<file path="config.mk">
export PLATFORM = ihp-sg13g2
export DESIGN_NAME = clock_divider_param
export DESIGN_NICKNAME = d
export VERILOG_FILES = /design/src/rtl/clock_divider_param.sv
export SDC_FILE = /design/constraint.sdc
export NUM_CORES = 1
export LEC_CHECK = 0
export ABC_AREA = 1
export BUFFER_PORTS_ARGS = -buffer_cell sg13g2_buf_2
export CORE_MARGIN = 20
export CORE_UTILIZATION = 30
export DETAILED_ROUTE_END_ITERATION = 10
export SLEW_MARGIN = 30
export SYNTH_ARGS = -nofsm -noshare
export SYNTH_HDL_FRONTEND = slang
export SYNTH_SLANG_ARGS = --single-unit
export TNS_END_PERCENT = 10
</file>
<file path="constraint.sdc">
create_clock -name clock_in -period 1.41 [get_ports clock_in]
set_input_delay 0.423 -clock clock_in [delete_from_list [all_inputs] [get_ports clock_in]]
set_output_delay 0.423 -clock clock_in [all_outputs]
set_load 0.01 [all_outputs]
</file>
<file path="src/rtl/clock_divider_param.sv">
// Runtime-programmable integer clock divider with registered clock_out, tick and load_ack.
// Optional CLOCK_DIVIDER_DUTY_EN adds a duty_value port for a programmable high-phase length.
`timescale 1ns/1ps
module clock_divider_param #(
    parameter int WIDTH       = 16,
    parameter int DEFAULT_DIV = 4
) (
    input  logic             clock_in,
    input  logic             reset_n,
    input  logic             enable,
    input  logic [WIDTH-1:0] div_value,
`ifdef CLOCK_DIVIDER_DUTY_EN
    input  logic [WIDTH-1:0] duty_value,
`endif
    output logic             clock_out,
    output logic             tick,
    output logic             load_ack
);

    typedef enum logic [1:0] {IDLE, HIGH, LOW} state_t;

    localparam logic [WIDTH-1:0] ONE = WIDTH'(1);
    localparam logic [WIDTH-1:0] TWO = WIDTH'(2);

    state_t           state, state_d;
    logic [WIDTH-1:0] cnt, cnt_d;
    logic [WIDTH-1:0] n_reg, n_d;
    logic [WIDTH-1:0] h_reg, h_d;
    logic             clock_d, tick_d, ack_d;

    logic [WIDTH-1:0] n_in, h_in, l_len;

    // Ratios 0 and 1 cannot produce a legal waveform; treat them as 2.
    assign n_in  = (div_value < TWO) ? TWO : div_value;
    assign l_len = n_reg - h_reg;

`ifdef CLOCK_DIVIDER_DUTY_EN
    always_comb begin
        if (duty_value == '0)
            h_in = ONE;
        else if (duty_value >= n_in)
            h_in = n_in - ONE;
        else
            h_in = duty_value;
    end
`else
    assign h_in = n_in >> 1;
`endif

    always_ff @(posedge clock_in or negedge reset_n) begin
        if (!reset_n) begin
            state     <= IDLE;
            cnt       <= '0;
            n_reg     <= WIDTH'(DEFAULT_DIV);
            h_reg     <= WIDTH'(DEFAULT_DIV >> 1);
            clock_out <= 1'b0;
            tick      <= 1'b0;
            load_ack  <= 1'b0;
        end else begin
            state     <= state_d;
            cnt       <= cnt_d;
            n_reg     <= n_d;
            h_reg     <= h_d;
            clock_out <= clock_d;
            tick      <= tick_d;
            load_ack  <= ack_d;
        end
    end

    // Next-state logic; outputs are computed one cycle ahead so they leave from flops.
    always_comb begin
        state_d = state;
        cnt_d   = cnt;
        n_d     = n_reg;
        h_d     = h_reg;
        clock_d = 1'b0;
        tick_d  = 1'b0;
        ack_d   = 1'b0;
        case (state)
            IDLE: begin
                cnt_d = '0;
                if (enable) begin
                    state_d = HIGH;
                    n_d     = n_in;
                    h_d     = h_in;
                    clock_d = 1'b1;
                    tick_d  = 1'b1;
                    ack_d   = 1'b1;
                end
            end
            HIGH: begin
                if (cnt == h_reg - ONE) begin
                    state_d = LOW;
                    cnt_d   = '0;
                end else begin
                    cnt_d   = cnt + ONE;
                    clock_d = 1'b1;
                end
            end
            LOW: begin
                if (cnt == l_len - ONE) begin
                    cnt_d = '0;
                    // Period boundary: the only place new settings or a stop take effect.
                    if (enable) begin
                        state_d = HIGH;
                        n_d     = n_in;
                        h_d     = h_in;
                        clock_d = 1'b1;
                        tick_d  = 1'b1;
                        ack_d   = 1'b1;
                    end else begin
                        state_d = IDLE;
                    end
                end else begin
                    cnt_d = cnt + ONE;
                end
            end
            default: begin
                state_d = IDLE;
                cnt_d   = '0;
            end
        endcase
    end

endmodule

</file>
==> flow_summary.ini, run 1 <==
[run_status]
status = finished, violations left
violations = negative setup slack

[place]
place_ws_ns = -0.255
gp_congestion = 0.535
dp.cells = 496
place_hpwl_mm = 8.37
io_buffers = 21

[power]
power.total_mw = 5.68
leakage_nw = 640
ir_drop_uv = 9110
powerDensity_nw_per_um2 = 879

[clock_network]
h-tree-depth = 3
clk_pin_slew_ns = 0.05
cts_tree = done
cts.sinks = 36
cts_buffer_depth = 2
clkLatencyLatePin_ns = 0.23
cts-root-buf = buf_4
cts_buffers = 9

[timing]
drv_fanout = 0
slew_viol_final = 0
finalClockSkew_ns = 0.00993
finalSetupViolCount = 36
final.min_clock_period_ns = 1.63
relSlewSlack = 0.909
fin_ws_ns = -0.218
rsz0062_at_grt = true
tightest_slew_ns = 0.229
finalHoldViolCount = 0
fmax_mhz = 614
fin_tns_setup_ns = -6.82
timing.final.crit_share = 1.15
hold_slack_ns = 0.363

[global_route]
grt_overflow = 0
grt_pass1_wl_mm = 16.4
grt.total_usage = 0.0498
grt_max_degree = 9
grt_antenna_before_repair = 0
grt_pass1_vias = 2805

[finish]
largest_register_ffs = 16
syn2layout_area_growth_pct = 26.4
diodes = 0
layout.nets = 541
stdcell_count = 527
drive_gt1_frac = 0.279

[drt]
postRouteAntennaNets = 0
drc = 0
via_per_inst = 5.31
wl_per_cell_um = 19.7
vias = 2797
drtIter0Drc = 92
first_pass_iters = 4
drt-total-wl_mm = 10.4

[setup_path]
setup.worst_path.class = reg2reg
worstPathRequired_ns = 1.52
cp_max_fo = 8
start_kind = flip-flop
cp.arrival_ns = 1.74
critPathCaptureType = flip-flop

[floorplanning]
fp.dieArea_sq_um = 29100
ioPinCount = 22
die_w_um = 171
die_height_um = 171
start_util = 0.315
fp-row-count = 33
num_tap_cells = 0
core_area_sq_um = 16200

[worst_hold_path]
hold_class = reg2reg

[yosys]
ys.flop_type = dfrbpq_1
synth-seq-area-share = 0.345
ys_types = 26
yosys.area.top_type = dfrbpq_1
syn-num-nets = 396
ys_ff_latch = 36
synth.top_cells.by_count = nand2_1 (73), xnor2_1 (49), dfrbpq_1 (36), nand3_1 (36), inv_1 (33)
syn_area_sq_um = 5120
synth_top_area_frac = 0.345
syn_avg_cell_area_sq_um = 13.6
synthTopCellsByArea = dfrbpq_1 (34%), xnor2_1 (14%), nand2_1 (10%), nand3_1 (6.4%), nand2_2 (6.0%)
ys_warn_count = 1
synth_most_common_cell = nand2_1
netlist_instances = 377

[flow_run]
drv_cap = 0
[routing by layer]
metal	vias to the layer above	global-route usage	routed length [um]
Metal4	0	0	362
Metal5	-	0	0
Metal3	49	0.0758	4380
Metal1	1525	-	-
Metal2	1223	0.130	5610
[what timing repair did]
item                                    4_1_cts  5_1_grt
pin swaps                                    10       19
setup buffers                                12        4
resized for setup                            31       20
hold buffers                                  0        0
endpoints found under the setup margin       36       36
[placed cells by master, fill, tap and decap left out]
master and instances:
a21oi_1 19, buf_1 107, buf_4 11, nor3_2 7
inv_1 35, nor2b_1 2, nand4_1 4, buf_8 6
nor2_1 16, o21ai_1 8, nand2b_1 4, nor3_1 3
nand2_2 46, and3_1 1, nor4_1 4, a21oi_2 8
nor2_2 15, nor2b_2 4, dfrbpq_1 27, and2_1 2
dfrbpq_2 9, inv_2 5, xor2_1 8, nand2_1 55
xnor2_1 49, nand3_1 36, buf_2 36
[final timing paths]
kind	slack (ns)	startpoint	depth (start not counted)	to
setup reg to reg	-0.22	n_reg[4]	15	h_reg[14]
min in group asynchronous	0.44	reset_n	1	state[0]
hold / removal	0.36	cnt[3]	2	cnt[3]
setup / recovery	-0.22	n_reg[4]	15	h_reg[14]
max in group asynchronous	0.66	reset_n	2	cnt[8]
hold reg to reg	0.36	cnt[3]	2	cnt[3]
[worst max-delay path: stages (launching register included)]
cell	delay (ns)
dfrbpq_2	0.21
nor3_2	0.12
buf_2	0.13
nand2_2	0.07
nor2_2	0.09
nand3_1	0.11
xnor2_1	0.09
nor2b_2	0.12
nand2_2	0.07
nor2_2	0.06
nand2_2	0.07
nand2_2	0.07
nand2_2	0.11
buf_8	0.13
nand2_2	0.04
nand2_2	0.04
[cell type report]
class | count | area, sq um
Multi-Input combinational cell | 291 | 3060
Fill cell | 1047 | 9760
Clock inverter | 4 | 21.8
Sequential cell | 36 | 1780
Timing Repair Buffer | 148 | 1250
Inverter | 36 | 205
Clock buffer | 12 | 152
[per-stage QoR]
stage / utilization / cell area, sq um
2_1_floorplan: - / 5130
3_5_place_dp: 0.367 / 5960
4_1_cts: 0.392 / 6370
6_report: 0.399 / 6470
3_3_place_gp: 0.367 / 5960
5_1_grt: 0.399 / 6470
[cell families after synthesis]
family	synth area share
and+or+nand+nor	0.342
xor gates and xnor gates	0.162
buffers and inverters	0.0886
DFF	0.345
AOI/OAI and AO/OA	0.0631
[report_power, final]
| group | switching, mW | internal (mW) |
|---|---|---|
| Sequential | 0.224 | 1.82 |
| Combinational | 1.62 | 1.49 |
| Clock | 0.260 | 0.266 |
| Total | 2.11 | 3.57 |
No activity file was read; power rests on OpenSTA's default activity.
==> run 2: changes to the inputs <==
==> constraint.sdc (replaced) <==
create_clock -name clock_in -period 1.6 [get_ports clock_in]
set_input_delay 0.48 -clock clock_in [delete_from_list [all_inputs] [get_ports clock_in]]
set_output_delay 0.48 -clock clock_in [all_outputs]
set_load 0.01 [all_outputs]
==> flow_summary.ini, run 2 (same netlist as run 1, synthesis figures left out) <==
[run_status]
status = finished, violations left
violations = negative setup slack

[timing]
finalSetupViolCount = 33
final.min_clock_period_ns = 1.67
fin_tns_setup_ns = -1.39
fmax_mhz = 600
finalClockSkew_ns = 0.00436
drv_fanout = 0
tightest_slew_ns = 0.235
slew_viol_final = 0
fin_ws_ns = -0.0656
timing.final.crit_share = 1.04
relSlewSlack = 0.906
rsz0062_at_grt = true
finalHoldViolCount = 0

[floorplanning]
die_height_um = 171
start_util = 0.315
fp-row-count = 33
core_area_sq_um = 16200
num_tap_cells = 0
fp.dieArea_sq_um = 29100
ioPinCount = 22
die_w_um = 171

[drt]
via_per_inst = 5.48
first_pass_iters = 4
wl_per_cell_um = 20.8
drc = 0
postRouteAntennaNets = 0
wl_metal4_um = 528
vias = 2641
drt-total-wl_mm = 10.0
drtIter0Drc = 109
wl_metal2_mm = 5.24
metal3_length_mm = 4.25

[global_route]
grt_antenna_before_repair = 0
grt_pass1_wl_mm = 16.4
grt_max_degree = 9
grt.total_usage = 0.0492
grt_pass1_vias = 2790
grt_overflow = 0

[place]
place_hpwl_mm = 8.04
placed_cell_area_sq_um = 5610
io_buffers = 21
gp_congestion = 0.530

[finish]
diodes = 0
syn2layout_area_growth_pct = 18.7
final_cell_area_sq_um = 6070
drive_gt1_frac = 0.263
largest_register_ffs = 16
layout_common_cells = buf_1 (66), nand2_1 (62), xnor2_1 (49)
multiInputGateArea_sq_um = 3000
mostFrequentLayoutCell = buf_1
layout.nets = 499
regArea_sq_um = 1770
num-fill-cells = 1052
utilization = 0.374

[clock_network]
clk_pin_slew_ns = 0.04
cts-root-buf = buf_4
cts_tree = done
cts.sinks = 36
h-tree-depth = 3
clkLatencyLatePin_ns = 0.22
cts_buffer_depth = 2
cts_buffers = 9
ctsHoldBuffers = 0

[flow_run]
drv_cap = 0

[setup_path]
critPathCaptureType = flip-flop
r2r_slack_ns = -0.07
start_kind = flip-flop
worstPathRequired_ns = 1.70
cp_max_fo = 6
cp.arrival_ns = 1.77
setup.worst_path.class = reg2reg

[power]
powerDensity_nw_per_um2 = 774
leakage_nw = 661
power.total_mw = 4.70
ir_drop_uv = 13200

[worst_hold_path]
hold_class = reg2reg
run 2: changes by cell type in the layout (fill, tap and decap cells not counted), moves of 4 or more:
cell and delta:
nand2_2 -7, a21oi_2 -4, a21oi_1 +4, buf_1 -41, buf_2 -4, dfrbpq_2 -4, dfrbpq_1 +4, nand2_1 +7
run 2: worst paths after layout:
check / startpoint / end / cells after the start
worst max-delay path: n_reg[4] / cnt[12] / 12
worst min-delay path: n_reg[0] / n_reg[0] / 2
worst max register to register: n_reg[4] / cnt[12] / 12
worst min register to register: n_reg[0] / n_reg[0] / 2
max in group asynchronous: reset_n / cnt[7] / 2
min in group asynchronous: reset_n / n_reg[1] / 1
run 2: area by class of cell:
type / count / area share
clock buffer: 9 / 0.0215
clock inverter: 4 / 0.00358
inverter: 36 / 0.0343
multi-input combinational: 291 / 0.494
sequential: 36 / 0.292
timing repair buffer: 106 / 0.155
run 2: power by group:
group | switching, mW | internal (mW)
combinational | 1.33 | 1.15
sequential | 0.194 | 1.60
clock | 0.216 | 0.213
total | 1.74 | 2.96
run 2: worst max-delay path, cell delays in order, from the launching register on:
cell and delay [ns]:
dfrbpq_2 0.21, nor3_2 0.15, buf_1 0.12, nand4_1 0.18
nor2_1 0.12, nor2b_1 0.05, nor3_1 0.11, nand2_1 0.10
nor2_2 0.08, nand3_1 0.14, nand2_2 0.12, buf_8 0.11
a21oi_1 0.07
run 2: routing by layer:
layer,global-route usage,part of all wire,vias to the layer above
Metal4,0.00269,0.053,0
Metal1,-,-,1437
Metal2,0.125,0.52,1130
Metal5,0,0,-
Metal3,0.0751,0.42,74
run 2: repair_timing:
action	4_1_cts	5_1_grt
setup endpoints to repair	36	36
pin swaps	9	18
resized for setup	23	17
setup buffers	10	9
run 2: metrics by stage:
stage | hold WS (ns) | worst slack [ns] | cells
3_3_place_gp | 0.323 | -0.0762 | 451
6_report | 0.336 | -0.0656 | 482
3_5_place_dp | 0.326 | -0.102 | 451
5_1_grt | 0.359 | -0.210 | 482
2_1_floorplan | 0.283 | 0.0927 | 377
4_1_cts | 0.338 | -0.0422 | 474
